`src/rtl/program_loader.sv`:
```
// program_loader
//  Assembles an MSB-first byte stream into NB_DATA-bit instruction words and
//  writes them sequentially into IF instruction memory. After the end-of-program
//  word it pulses the pipeline reset, then gates the pipeline through o_halt
//  for continuous runs or single steps until the pipeline reports HALT retired.
//  Optional feature macro: LOADER_CHECKSUM_EN (trailing XOR checksum byte
//  verified after HALT_WORD; adds the o_chk_err port).
//
//  Handshake: i_rx_valid is a one-cycle strobe with no back-pressure; a byte is
//  consumed on every clock where i_rx_valid is high in IDLE, LOAD or WRITE and
//  is dropped in every other state. o_we_IF is a one-cycle write strobe that
//  is qualified by o_instr_addr and o_instruction_data in the same cycle.
module program_loader #(
   parameter int                 NB_DATA         = 32,
   parameter int                 NB_BYTE         = 8,
   parameter int                 NB_ADDR         = 8,
   parameter logic [NB_DATA-1:0] HALT_WORD       = 32'hFFFF_FFFF,
   parameter int                 PIPE_RST_CYCLES = 2
) (
   input  logic               clk,
   input  logic               i_rst_n,
   input  logic [NB_BYTE-1:0] i_rx_data,
   input  logic               i_rx_valid,
   input  logic               i_start,
   input  logic               i_step,
   input  logic               i_pipe_halted,
   input  logic               i_clear,
   output logic               o_we_IF,
   output logic [NB_DATA-1:0] o_instruction_data,
   output logic [NB_ADDR-1:0] o_instr_addr,
   output logic [NB_ADDR:0]   o_word_count,
   output logic               o_pipe_rst_n,
   output logic               o_halt,
   output logic               o_overflow,
   output logic               o_done,
`ifdef LOADER_CHECKSUM_EN
   output logic               o_chk_err,
`endif
   output logic [2:0]         o_state
);

   localparam int NW  = NB_DATA / NB_BYTE;
   localparam int BCW = $clog2(NW + 1);
   localparam int FCW = $clog2(PIPE_RST_CYCLES + 1);
   localparam int CW  = NB_ADDR + 1;
   localparam logic [NB_ADDR-1:0] ADDR_MAX = '1;

`ifdef LOADER_CHECKSUM_EN
   // CHECK has its own code internally but is reported as 3 on o_state.
   typedef enum logic [3:0] {
      IDLE = 4'd0, LOAD = 4'd1, WRITE = 4'd2, FLUSH = 4'd3,
      READY = 4'd4, RUN = 4'd5, STEP = 4'd6, DONE = 4'd7, CHECK = 4'd8
   } state_e;
`else
   typedef enum logic [2:0] {
      IDLE = 3'd0, LOAD = 3'd1, WRITE = 3'd2, FLUSH = 3'd3,
      READY = 3'd4, RUN = 3'd5, STEP = 3'd6, DONE = 3'd7
   } state_e;
`endif

   state_e             state_q, state_d;
   logic [NB_DATA-1:0] acc_q, acc_d, acc_shift;
   logic [NB_DATA-1:0] data_q, data_d;
   logic [BCW-1:0]     byte_cnt_q, byte_cnt_d;
   logic [NB_ADDR-1:0] addr_q, addr_d;
   logic [CW-1:0]      count_q, count_d;
   logic [FCW-1:0]     flush_cnt_q, flush_cnt_d;
   logic               overflow_q, overflow_d;
   logic               we_q, we_d;
   logic               prst_q, prst_d;
   logic               halt_q, halt_d;
   logic               done_q, done_d;
   logic [2:0]         state_dbg_q, state_dbg_d;
   logic               rx_accept;
`ifdef LOADER_CHECKSUM_EN
   logic [NB_BYTE-1:0] xor_q, xor_d;
   logic               chk_err_q, chk_err_d;
`endif

   assign rx_accept = i_rx_valid && (state_q == IDLE || state_q == LOAD || state_q == WRITE);
   assign acc_shift = (acc_q << NB_BYTE) | NB_DATA'(i_rx_data);

   // Next-state, datapath and registered-output decode for the loader/run FSM.
   always_comb begin
      state_d     = state_q;
      acc_d       = acc_q;
      data_d      = data_q;
      byte_cnt_d  = byte_cnt_q;
      addr_d      = addr_q;
      count_d     = count_q;
      flush_cnt_d = flush_cnt_q;
      overflow_d  = overflow_q;
`ifdef LOADER_CHECKSUM_EN
      xor_d       = xor_q;
      chk_err_d   = chk_err_q;
`endif
      if (i_clear) begin
         state_d    = IDLE;
         byte_cnt_d = '0;
         addr_d     = '0;
         count_d    = '0;
         overflow_d = 1'b0;
`ifdef LOADER_CHECKSUM_EN
         xor_d      = '0;
         chk_err_d  = 1'b0;
`endif
      end else begin
         if (rx_accept) begin
            acc_d      = acc_shift;
            byte_cnt_d = byte_cnt_q + BCW'(1);
`ifdef LOADER_CHECKSUM_EN
            xor_d      = xor_q ^ i_rx_data;
`endif
         end
         case (state_q)
            IDLE, LOAD: begin
               if (rx_accept) begin
                  if (byte_cnt_q == BCW'(NW - 1)) begin
                     data_d     = acc_shift;
                     byte_cnt_d = '0;
                     state_d    = WRITE;
                  end else begin
                     state_d    = LOAD;
                  end
               end
            end
            WRITE: begin
               count_d = count_q + CW'(1);
               if (addr_q != ADDR_MAX) addr_d = addr_q + NB_ADDR'(1);
               if (data_q == HALT_WORD) begin
                  flush_cnt_d = '0;
`ifdef LOADER_CHECKSUM_EN
                  state_d     = CHECK;
`else
                  state_d     = FLUSH;
`endif
               end else if (addr_q == ADDR_MAX) begin
                  overflow_d  = 1'b1;
                  flush_cnt_d = '0;
                  state_d     = FLUSH;
               end else begin
                  state_d     = LOAD;
               end
            end
            FLUSH: begin
               if (flush_cnt_q == FCW'(PIPE_RST_CYCLES - 1)) state_d = READY;
               else flush_cnt_d = flush_cnt_q + FCW'(1);
            end
            READY: begin
               if (i_start)     state_d = RUN;
               else if (i_step) state_d = STEP;
            end
            RUN: begin
               if (i_pipe_halted) state_d = DONE;
            end
            STEP: begin
               state_d = i_pipe_halted ? DONE : READY;
            end
            DONE: begin
               state_d = DONE;
            end
`ifdef LOADER_CHECKSUM_EN
            CHECK: begin
               if (i_rx_valid) begin
                  if (i_rx_data == xor_q) begin
                     flush_cnt_d = '0;
                     state_d     = FLUSH;
                  end else begin
                     chk_err_d   = 1'b1;
                     state_d     = DONE;
                  end
               end
            end
`endif
            default: state_d = IDLE;
         endcase
      end
      // Control outputs are decoded from the next state so they are registered
      // and line up with o_state in the same cycle.
      we_d   = (state_d == WRITE);
      prst_d = (state_d != FLUSH);
      halt_d = !(state_d == RUN || state_d == STEP);
      done_d = (state_d == DONE);
`ifdef LOADER_CHECKSUM_EN
      state_dbg_d = (state_d == CHECK) ? 3'd3 : state_d[2:0];
`else
      state_dbg_d = state_d;
`endif
   end

   // State and output registers; reset discards any partially assembled word.
   always_ff @(posedge clk or negedge i_rst_n) begin
      if (!i_rst_n) begin
         state_q     <= IDLE;
         acc_q       <= '0;
         data_q      <= '0;
         byte_cnt_q  <= '0;
         addr_q      <= '0;
         count_q     <= '0;
         flush_cnt_q <= '0;
         overflow_q  <= 1'b0;
         we_q        <= 1'b0;
         prst_q      <= 1'b0;
         halt_q      <= 1'b1;
         done_q      <= 1'b0;
         state_dbg_q <= 3'd0;
`ifdef LOADER_CHECKSUM_EN
         xor_q       <= '0;
         chk_err_q   <= 1'b0;
`endif
      end else begin
         state_q     <= state_d;
         acc_q       <= acc_d;
         data_q      <= data_d;
         byte_cnt_q  <= byte_cnt_d;
         addr_q      <= addr_d;
         count_q     <= count_d;
         flush_cnt_q <= flush_cnt_d;
         overflow_q  <= overflow_d;
         we_q        <= we_d;
         prst_q      <= prst_d;
         halt_q      <= halt_d;
         done_q      <= done_d;
         state_dbg_q <= state_dbg_d;
`ifdef LOADER_CHECKSUM_EN
         xor_q       <= xor_d;
         chk_err_q   <= chk_err_d;
`endif
      end
   end

   assign o_we_IF            = we_q;
   assign o_instruction_data = data_q;
   assign o_instr_addr       = addr_q;
   assign o_word_count       = count_q;
   assign o_pipe_rst_n       = prst_q;
   assign o_halt             = halt_q;
   assign o_overflow         = overflow_q;
   assign o_done             = done_q;
   assign o_state            = state_dbg_q;
`ifdef LOADER_CHECKSUM_EN
   assign o_chk_err          = chk_err_q;
`endif

endmodule

```
`config.mk`:
```
export PLATFORM = asap7
export DESIGN_NAME = program_loader
export DESIGN_NICKNAME = d
export VERILOG_FILES = /design/src/rtl/program_loader.sv
export SDC_FILE = /design/constraint.sdc
export NUM_CORES = 1
export LEC_CHECK = 0
export BUFFER_PORTS_ARGS = -buffer_cell BUFx2_ASAP7_75t_R
export CORE_MARGIN = 0.75
export CORE_UTILIZATION = 50
export CORNER = BC
export CTS_CLUSTER_DIAMETER = 50
export DETAILED_ROUTE_END_ITERATION = 7
export GPL_TIMING_DRIVEN = 1
export HOLD_SLACK_MARGIN = 2.0
export PLACE_DENSITY = 0.77
export SKIP_LAST_GASP = 1
export SLEW_MARGIN = 20
export SYNTH_ARGS = -nofsm -noshare
export SYNTH_HDL_FRONTEND = slang
export SYNTH_SLANG_ARGS = --single-unit
```
`constraint.sdc`:
```
# times in ps, capacitances in fF
create_clock -name clk -period 280 [get_ports clk]
set_input_delay 56 -clock clk [delete_from_list [all_inputs] [get_ports clk]]
set_output_delay 56 -clock clk [all_outputs]
set_load 1 [all_outputs]
```
Yosys cells after proc, flatten, opt, wreduce, memory -nomap -nowiden

Cells that the tools add are included.

Flip-flop bits (word level): 86
Output and inout bits: 57

Add/sub/neg operators: 4
Equality and inequality tests: 20
Multiplexer cells: 29
Bitwise logic cells: 2
Reduce and logical (&&, ||, !) cells: 16

Operator list:

| cell                                           | count |
|---|---|
| two-way mux 3 bit                              | 11 |
| == test 32 bit (second input constant)         | 1 |
| OR 32 x 8 -> 32 bit                            | 1 |
| two-way mux 8 bit                              | 3 |
| == test 3 bit (second input constant)          | 7 |
| case mux 3 bit (7 select lines)                | 1 |
| two-way mux 9 bit                              | 2 |
| two-way mux 2 bit                              | 7 |
| == test 3 x 2 -> 1 bit (second input constant) | 4 |
| adder 9 x 1 -> 9 bit (second input constant)   | 1 |
| adder 8 x 1 -> 8 bit (second input constant)   | 1 |
| == test 8 bit (second input constant)          | 1 |
| != test 8 bit (second input constant)          | 1 |
| AND reduction 4 bit                            | 2 |
| nonzero test 2 bit                             | 4 |
| two-way mux 1 bit                              | 4 |
| != test 2 bit (second input constant)          | 2 |
| case mux 2 bit (2 select lines)                | 1 |
| AND reduction 2 bit                            | 2 |
| adder 3 x 1 -> 3 bit (second input constant)   | 1 |
| == test 3 x 1 -> 1 bit (second input constant) | 1 |
| zero test 3 bit                                | 1 |
| logical OR 1 bit                               | 3 |
| != test 3 x 1 -> 1 bit (second input constant) | 1 |
| other kinds (8)                                | 8 |

Logic depth before layout (Yosys ltp)

Gate-level depths: netlist (run 1).

Depth after elaboration: 10
Depth in mapped cells: 8
Mapped depth without buffers: 7

Worst setup path before layout (run 1)

No wires, ideal clock.

Path type: input to register
From: input i_rx_valid
To: register data_q[12] (netlist: o_instruction_data[12])
Arrival time: 204.2 ps
Data required time: 265.3 ps
Slack: 61.1 ps
Cell stages on the path: 7
Path buffers: 2
Cells stage by stage: INVx1 OR4x1 OR3x1 INVx2 BUFx3 BUFx2 OA21x2

Word-level cells in the longest chain between the ends: 2

RTL lines:

| item                          | line | text |
|---|---|---|
| start, declared               | 23   | `input logic i_rx_valid,` |
| logical AND 1 bit             | 80   | `assign rx_accept = i_rx_valid && (state_q == IDLE \|\| state_q == LOAD \|\| state_q == WRITE);` |
| AND reduction 4 bit (no line) | --   |  |
| end signal, assigned          | 214  | `data_q <= data_d;` |
| end, declared                 | 63   | `logic [NB_DATA-1:0] data_q, data_d;` |

No other way between the ends.
A chain may end at the register's enable or synchronous reset.

==> results.py, run 1 <==
metrics = {
    "placed_design": {
        "place.gp.congestion": 0.544,
        "dp_hpwl_um": 778,
        "io_buffers": 71,
    },
    "global_routing": {
        "use_m3": 0.178,
        "overflow": 0,
        "grt_util_m4": 0.0225,
        "grt-busiest-layer": "M2",
        "grt_pass1_wl_mm": 1.66,
        "grt_usage": 0.0850,
        "grt_max_degree": 36,
        "m2_usage": 0.182,
        "grt_pass1_vias": 3712,
    },
    "synthesis": {
        "async_flop_share": 1.00,
        "synth.avg_cell_area_um2": 0.150,
        "synth_compound_area_frac": 0.143,
        "synthXorXnorAreaFrac": 0.0140,
        "synth_cells": 389,
        "synth_ff_type": "DFFASRHQNx1",
        "ys_ff_latch": 86,
        "ys_types": 28,
        "seq_area_frac_synth": 0.557,
        "synth_comb_area_leader": "simple AND/OR/NAND/NOR gates",
        "yosys_warnings": 1,
        "syn_area_um2": 58.5,
        "synth_adder_area_share": 0,
        "yosys.area_share.simple": 0.213,
    },
    "setup_path": {
        "cp-endpoint": "o_word_count[8]",
        "crit_path_end_kind": "flip-flop",
        "path_depth": 6,
        "critPathLaunch": "o_state[2]",
        "cp_slowest_cell": "DFFASRHQNx1",
        "cp.arrival_ps": 267,
        "slowest_delay_ps": 66,
        "cp-start-kind": "flip-flop",
        "r2r-start": "o_state[2]",
        "r2r_cells": 6,
        "path_delay_family": "simple AND/OR/NAND/NOR gates",
        "cp_cell_sequence": "NAND2x2, OR5x1, OR4x1, OR3x1, XNOR2x1, AND2x4",
        "crit_required_ps": 315,
        "rr_endpoint": "o_word_count[8]",
        "reg2reg_slack_ps": 47,
        "crit_type": "reg2reg",
        "crit_fanout": 7,
        "path_buf_inv": 0,
    },
    "drt": {
        "wl_m3_um": 530,
        "first_pass_iters": 2,
        "m2_length_um": 365,
        "routed_wl_mm": 1.02,
        "wl_per_cell_um": 1.62,
        "detail-route-antenna-nets": 0,
        "drt_iter0_drc": 103,
        "vias": 3902,
        "wl_m4_um": 81,
        "routed_via_density": 6.18,
        "drc": 0,
    },
    "sta": {
        "fmax_ghz": 4.30,
        "final_max_slew_viol_count": 0,
        "fin_crit_ps": 233,
        "rsz0062_at_grt": "false",
        "max_slew.worst_pin.slew_ps": 119,
        "finalSetupTns_ps": 0,
        "setup_violations": 0,
        "fin_worst_skew_ps": 3.14,
        "timing.final.crit_share": 0.830,
        "maxSlewHeadroom": 0.629,
        "finalHoldViolCount": 0,
    },
    "hold_path": {
        "min_path_type": "in2reg",
    },
    "clocking": {
        "clkTransAtPathRegs_ps": 20,
        "clock_path_buffers": 2,
        "cts_max_level": 3,
        "cts-resized-gates": 0,
        "cts_made_buffers": 9,
        "cts_setup_buffers": 0,
        "cts.sinks": 86,
        "clock_latency_ps": 48,
        "cts_hold_buffers": 0,
        "cts_tree": "built",
        "clock-root-buffer": "BUFx4",
    },
    "die": {
        "core_area_um2": 114,
        "pin_count": 72,
        "die_h_um": 12.3,
        "start_util": 0.514,
        "die_x_um": 12.3,
        "row_count": 39,
        "dieArea_um2": 152,
    },
    "final_layout": {
        "area_growth_pct": 21.6,
        "antenna_cells": 0,
        "final_cell_mix": "DFFASRHQNx1, TIEHIx1, BUFx2",
        "drive_gt1_frac": 0.315,
        "layout.nets": 563,
        "final_util": 0.626,
    },
    "flow_run": {
        "cap_violations": 0,
    },
    "power_and_ir_drop": {
        "ir_drop_mv": 7.10,
        "powerDensity_nw_per_um2": 16000,
        "p_leak_nw": 33.1,
    },
    "status": {
        "status": "finished clean",
    },
}
-- kinds of logic after synthesis --
| group | Yosys count |
|---|---|
| AO/OA/AOI/OAI | 80 |
| XOR/XNOR | 5 |
| AND/OR/NAND/NOR | 135 |
| buffers and inverters | 82 |
| other | 1 |
| flip-flops | 86 |
-- layer usage --
layer | share of wire | vias to the layer above
M5 | 0.043 | 0
M6 | 0 | 0
M3 | 0.52 | 193
M4 | 0.079 | 52
M7 | 0 | -
M2 | 0.36 | 2179
M1 | - | 1478
-- cell usage after synthesis, types with 5 or more instances --
cell type    number  share of area
DFFASRHQNx1      86           0.56
INVx1            64          0.048
NAND2x1          36          0.054
OA21x2           31          0.054
AND2x2           29          0.043
AOI21x1          20          0.040
AO21x1           19          0.028
OR4x1            17          0.030
NOR2x1           16          0.024
AND3x1           13          0.019
BUFx2            10          0.012
OR3x1             8          0.012
OR2x2             6         0.0090
OA211x2           5          0.010
-- per-stage QoR --
step | instance area, um2 | hold WS, ps | worst slack [ps] | cells | power, mW
after floorplan | 62.2 | 30.2 | 61.1 | 474 | 0.732
after global placement | 69.2 | 39.8 | 48.5 | 615 | 0.830
after detailed placement | 69.2 | 40.5 | 46.2 | 615 | 0.834
after CTS | 71.2 | 18.9 | 48.2 | 631 | 1.14
after global routing | 71.2 | 17.1 | 41.3 | 631 | 1.18
final | 71.2 | 19.8 | 47.5 | 631 | 1.14
-- flip-flops by register name (all words and copies together), names as in the netlist, 2 cells and up --
register,count
o_state,3
o_instruction_data,32
o_word_count,9
flush_cnt_q,2
acc_q,24
byte_cnt_q,3
o_instr_addr,8
-- worst reg2reg max path, stage by stage, from the launching register on --
cell and delay [ps]:
DFFASRHQNx1 66, NAND2x2 16, OR5x1 47, OR4x1 36, OR3x1 28, XNOR2x1 12, AND2x4 15
-- report_power, final --
part	internal, mW	leakage [nW]	switching [mW]
clock	0.157	1.58	0.160
combinational	0.142	21.9	0.127
sequential	0.481	9.67	0.0698
total	0.780	33.1	0.357
-- layout make-up --
type,count,area (um2)
inverter,67,2.97
sequential,86,32.6
clock inverter,4,0.306
tie,86,3.76
tap,78,2.27
clock buffer,12,1.62
multi-input combinational,220,21.7
timing repair buffer,78,5.96
fill,600,42.6
-- worst min path at each step --
stage / startpoint / depth (start not counted) / to
finish: i_rx_data[5] / 2 / acc_q[5]
floorplan: i_rst_n / 0 / o_halt
CTS: i_rx_data[7] / 2 / acc_q[7]
global route: i_rx_data[7] / 2 / acc_q[7]
detailed placement: o_overflow / 1 / o_overflow
global placement: o_overflow / 1 / o_overflow
(Power assumes the default switching activity.)
==> inputs of run 2 (changes only) <==
--- a/config.mk
+++ b/config.mk
@@ -5,6 +5,7 @@
 export SDC_FILE = /design/constraint.sdc
 export NUM_CORES = 1
 export LEC_CHECK = 0
+export ABC_AREA = 1
 export BUFFER_PORTS_ARGS = -buffer_cell BUFx2_ASAP7_75t_R
 export CORE_MARGIN = 0.75
 export CORE_UTILIZATION = 50
==> constraint.sdc (replaced) <==
# times in ps, capacitances in fF
create_clock -name clk -period 240 [get_ports clk]
set_input_delay 48 -clock clk [delete_from_list [all_inputs] [get_ports clk]]
set_output_delay 48 -clock clk [all_outputs]
set_load 1 [all_outputs]
==> results.py, run 2 <==
metrics = {
    "synthesis": {
        "syn_area_um2": 64.9,
        "synth_top_area_frac": 0.502,
        "seq_area_frac_synth": 0.502,
        "ys_types": 27,
        "yosysMostFrequentCell": "INVx1",
        "async_flop_share": 1.00,
        "synth_ff_type": "DFFASRHQNx1",
        "yosys.area.top_type": "DFFASRHQNx1",
        "synth.area.top_cells": "DFFASRHQNx1, NAND2x1, OAI21x1",
        "ys_ff_latch": 86,
        "synth.avg_cell_area_um2": 0.141,
        "synthTopCellsByCount": "INVx1, DFFASRHQNx1, NAND2x1",
        "yosys_warnings": 1,
        "synth_cells": 459,
    },
    "die": {
        "core_area_um2": 126,
        "start_util": 0.517,
        "die_h_um": 12.9,
        "row_count": 41,
        "pin_count": 72,
        "die_x_um": 12.9,
        "dieArea_um2": 166,
    },
    "power_and_ir_drop": {
        "powerDensity_nw_per_um2": 20000,
        "p_leak_nw": 36.6,
        "ir_drop_mv": 7.51,
    },
    "setup_path": {
        "crit_required_ps": 275,
        "crit_fanout": 18,
        "r2r-start": "o_instr_addr[0]",
        "crit_type": "reg2reg",
        "reg2reg_slack_ps": 11,
        "cp-start-kind": "flip-flop",
        "crit_path_end_kind": "flip-flop",
        "rr_endpoint": "o_instruction_data[0]",
        "r2r_cells": 11,
        "cp.arrival_ps": 263,
    },
    "placed_design": {
        "place.gp.congestion": 0.534,
        "place_inst": 699,
        "dp_hpwl_um": 847,
        "io_buffers": 71,
    },
    "drt": {
        "drc": 0,
        "vias": 4251,
        "drt_iter0_drc": 112,
        "routed_via_density": 5.92,
        "first_pass_iters": 2,
        "wl_per_cell_um": 1.52,
        "detail-route-antenna-nets": 0,
        "routed_wl_mm": 1.09,
    },
    "hold_path": {
        "hold-path-endpoint": "o_instruction_data[6]",
        "min_delay_path_depth": 3,
        "min_path_type": "in2reg",
        "worstHoldStart": "i_rx_data[6]",
    },
    "final_layout": {
        "drive_gt1_frac": 0.258,
        "fin_cells": 718,
        "final_common_cell": "INVx1",
        "largest_register_ffs": 32,
        "area_growth_pct": 20.6,
        "layout.nets": 646,
        "antenna_cells": 0,
        "final_cell_mix": "INVx1, DFFASRHQNx1, TIEHIx1",
        "final_util": 0.623,
    },
    "clocking": {
        "clkTransAtPathRegs_ps": 20,
        "cts.sinks": 86,
        "cts_max_level": 3,
        "clock-root-buffer": "BUFx4",
        "cts_made_buffers": 9,
        "cts_hold_buffers": 0,
        "clock_latency_ps": 49,
        "cts_tree": "built",
        "clock_path_buffers": 2,
    },
    "sta": {
        "final_max_slew_viol_count": 0,
        "setup_violations": 0,
        "finalHoldViolCount": 0,
        "timing.final.crit_share": 0.954,
        "fin_worst_skew_ps": 3.47,
        "maxSlewHeadroom": 0.630,
        "fin_crit_ps": 229,
        "finalSetupTns_ps": 0,
        "max_slew.worst_pin.slew_ps": 118,
        "worst_hold_slack_ps": 9.65,
        "fmax_ghz": 4.37,
        "rsz0062_at_grt": "true",
    },
    "global_routing": {
        "grt_pass1_vias": 4206,
        "grt_usage": 0.0882,
        "grt_pass1_wl_mm": 1.90,
        "overflow": 0,
        "grt_max_degree": 49,
    },
    "flow_run": {
        "cap_violations": 0,
    },
    "status": {
        "status": "finished clean",
    },
}
-- run 2: cell count changes after synthesis, sizes merged, moves of 16 or more --
cell,before,now
INV,67,92
NOR2,16,49
AND2,30,9
OR4,17,1
OAI21,4,40
NAND2,37,87
-- run 2: worst max-delay path: stages, from the launching register on --
cell and delay [ps]:
DFFASRHQNx1 46, NOR2x1 16, NAND2x1 16, NOR2x1 13, NAND2x1 14, OAI21x1 14
NAND2x1 11, AOI21x1 12, NAND2x2 22, BUFx10 28, NAND2x1 11, OAI21x1 7
-- run 2: repair_timing --
item / in CTS / in global routing
setup endpoints to repair: 0 / 11
gates resized for setup: 0 / 2
setup buffers: 0 / 3
-- run 2: power by group --
group	switching (mW)	internal, mW	total [mW]	leakage [nW]
Combinational	0.295	0.234	0.529	25.6
Clock	0.190	0.152	0.341	1.35
Sequential	0.0971	0.593	0.690	9.63
-- run 2: layer usage --
metal  GRT usage  vias up  wire length [um]  part of all wire
M6             0        0                 0                 0
M1             -     1653                 -                 -
M3         0.181      232               552              0.51
M5        0.0334        0                40             0.037
M4        0.0254       56                95             0.087
M7             0        -                 0                 0
M2         0.194     2310               404              0.37
-- run 2: how the worst max path moves through the flow --
stage	from	to	slack (ps)	depth (start not counted)
after detailed placement	i_rx_valid	o_instruction_data[25]	6	11
after floorplan	o_instr_addr[2]	o_instruction_data[14]	7	12
after global placement	i_rx_valid	o_instruction_data[24]	10	11
after CTS	o_state[2]	o_instruction_data[24]	4	10
final	o_instr_addr[0]	o_instruction_data[0]	11	11
after global routing	o_instr_addr[0]	o_instruction_data[0]	-1	11
-- run 2: stage by stage --
stage                     instance area (um2)  total power, mW  worst slack [ps]
after floorplan                          68.6             1.08              6.93
after global placement                   76.1             1.23              9.57
after detailed placement                 76.1             1.24              5.74
after CTS                                77.9             1.57              4.25
after global routing                     78.2             1.62             -1.44
final                                    78.2             1.56              11.1
-- run 2: final cells by class --
type,instances,area (um2)
clock buffers,12,1.40
clock inverters,4,0.335
fillers,677,47.3
inverters,92,4.05
multi-input cells,261,26.0
flip-flops and latches,86,32.6
well taps,82,2.39
tie cells,86,3.76
repair buffers,95,7.65
-- run 2: cells by family after synthesis --
| logic type | Yosys count | share of synthesized area |
|---|---|---|
| compound gates | 95 | 0.161 |
| flops | 86 | 0.502 |
| simple gates | 166 | 0.240 |
| buf+inv | 111 | 0.0957 |
| other cells | 1 | 0.000674 |
==> inputs of run 3 (changes only) <==
--- a/config.mk
+++ b/config.mk
@@ -5,7 +5,6 @@
 export SDC_FILE = /design/constraint.sdc
 export NUM_CORES = 1
 export LEC_CHECK = 0
-export ABC_AREA = 1
 export BUFFER_PORTS_ARGS = -buffer_cell BUFx2_ASAP7_75t_R
 export CORE_MARGIN = 0.75
 export CORE_UTILIZATION = 50
==> results.py, run 3 (synthesized netlist as in run 1, its figures left out) <==
metrics = {
    "setup_path": {
        "crit_fanout": 7,
        "crit_path_end_kind": "flip-flop",
        "crit_type": "reg2reg",
        "cp-start-kind": "flip-flop",
        "cp.arrival_ps": 255,
        "reg2reg_slack_ps": 19,
        "crit_required_ps": 274,
    },
    "sta": {
        "final_max_slew_viol_count": 0,
        "rsz0062_at_grt": "false",
        "fin_crit_ps": 221,
        "fmax_ghz": 4.52,
        "setup_violations": 0,
        "finalSetupTns_ps": 0,
        "worst_hold_slack_ps": 11.4,
        "finalHoldViolCount": 0,
        "maxSlewHeadroom": 0.619,
        "timing.final.crit_share": 0.921,
        "max_slew.worst_pin.slew_ps": 122,
        "fin_worst_skew_ps": 4.10,
    },
    "final_layout": {
        "final_util": 0.627,
        "drive_gt1_frac": 0.320,
        "final_cell_mix": "DFFASRHQNx1, TIEHIx1, BUFx2",
        "antenna_cells": 0,
        "fin_area_um2": 71.3,
        "largest_register_ffs": 32,
        "area_growth_pct": 21.9,
        "layout.nets": 567,
        "fin_cells": 635,
    },
    "placed_design": {
        "placed_area_um2": 69.6,
        "io_buffers": 71,
        "dp_hpwl_um": 797,
        "place.gp.congestion": 0.552,
        "place_inst": 619,
    },
    "drt": {
        "m2_length_um": 386,
        "wl_m4_um": 78,
        "drc": 0,
        "first_pass_iters": 4,
        "routed_wl_mm": 1.02,
        "routed_via_density": 6.17,
        "drt_iter0_drc": 72,
        "wl_per_cell_um": 1.61,
        "vias": 3920,
        "detail-route-antenna-nets": 0,
        "wl_m3_um": 522,
    },
    "clocking": {
        "clock_latency_ps": 48,
        "cts.sinks": 86,
        "clock_path_buffers": 2,
        "cts_hold_buffers": 0,
        "cts_setup_buffers": 0,
        "cts_max_level": 3,
        "cts_tree": "built",
        "cts_made_buffers": 9,
        "cts-resized-gates": 0,
        "clkTransAtPathRegs_ps": 21,
        "clock-root-buffer": "BUFx4",
    },
    "die": {
        "dieArea_um2": 152,
        "core_area_um2": 114,
        "die_x_um": 12.3,
        "start_util": 0.514,
        "die_h_um": 12.3,
        "pin_count": 72,
        "row_count": 39,
    },
    "power_and_ir_drop": {
        "powerDensity_nw_per_um2": 18200,
        "p_leak_nw": 33.4,
        "ir_drop_mv": 8.90,
    },
    "global_routing": {
        "overflow": 0,
        "grt_max_degree": 34,
        "grt_pass1_vias": 3704,
        "grt_pass1_wl_mm": 1.69,
        "grt_usage": 0.0861,
    },
    "status": {
        "status": "finished clean",
    },
    "hold_path": {
        "min_path_type": "in2reg",
    },
    "flow_run": {
        "cap_violations": 0,
    },
}
==> run 3: cell count changes in the layout (fill, tap and decap cells not counted), moves of 4 or more <==
| cell | delta |
|---|---|
| AND2x2 | +20 |
| AOI21x1 | +14 |
| BUFx3 | -10 |
| INVx1 | -27 |
| NAND2x1 | -40 |
| NAND2x2 | -10 |
| NOR2x1 | -31 |
| OA21x2 | +7 |
| OAI21x1 | -36 |
| OR2x2 | +6 |
| OR3x1 | +8 |
| OR4x1 | +16 |
| OR5x1 | +4 |
| XNOR2x2 | +4 |
==> run 3: worst max-delay path, stage by stage (launching register included) <==
cell         delay, ps
DFFASRHQNx1         65
NAND2x2             15
OR2x2               26
OR4x1               37
OR4x1               34
NAND2x1              9
OA211x2             20
==> run 3: metal layers <==
metal | up-vias | share of wire | global-route usage
M7 | - | 0 | 0
M6 | 0 | 0 | 0
M5 | 0 | 0.036 | 0.0277
M4 | 53 | 0.076 | 0.0243
M3 | 214 | 0.51 | 0.172
M2 | 2167 | 0.38 | 0.201
M1 | 1486 | - | -
==> run 3: final cells by class <==
cell class | count | area (um2)
Sequential cell | 86 | 32.6
Clock buffer | 12 | 1.40
Multi-Input combinational cell | 220 | 21.7
Clock inverter | 4 | 0.350
Timing Repair Buffer | 82 | 6.31
Inverter | 67 | 2.97
Tie cell | 86 | 3.76
Tap cell | 78 | 2.27
Fill cell | 591 | 42.4
==> run 3: path summary, 6_finish.rpt <==
check | from | end | cells after the start
setup / recovery | o_state[2] | o_instr_addr[5] | 6
hold / removal | i_rx_data[6] | acc_q[6] | 2
setup reg to reg | o_state[2] | o_instr_addr[5] | 6
hold reg to reg | o_overflow | o_overflow | 1
max in group asynchronous | i_rst_n | acc_q[13] | 2
min in group asynchronous | i_rst_n | o_instruction_data[4] | 1
==> run 3: through the flow <==
step | power (mW) | setup WS [ps]
after floorplan | 0.854 | 23.2
after global placement | 0.969 | 24.3
after detailed placement | 0.974 | 22.1
after CTS | 1.30 | 19.2
after global routing | 1.34 | 11.0
final | 1.30 | 19.0
==> run 3: where the power goes <==
group | internal, mW | total [mW] | switching [mW] | leakage, nW
sequential | 0.561 | 0.643 | 0.0822 | 9.67
combinational | 0.167 | 0.316 | 0.149 | 22.3
clock | 0.152 | 0.338 | 0.186 | 1.37
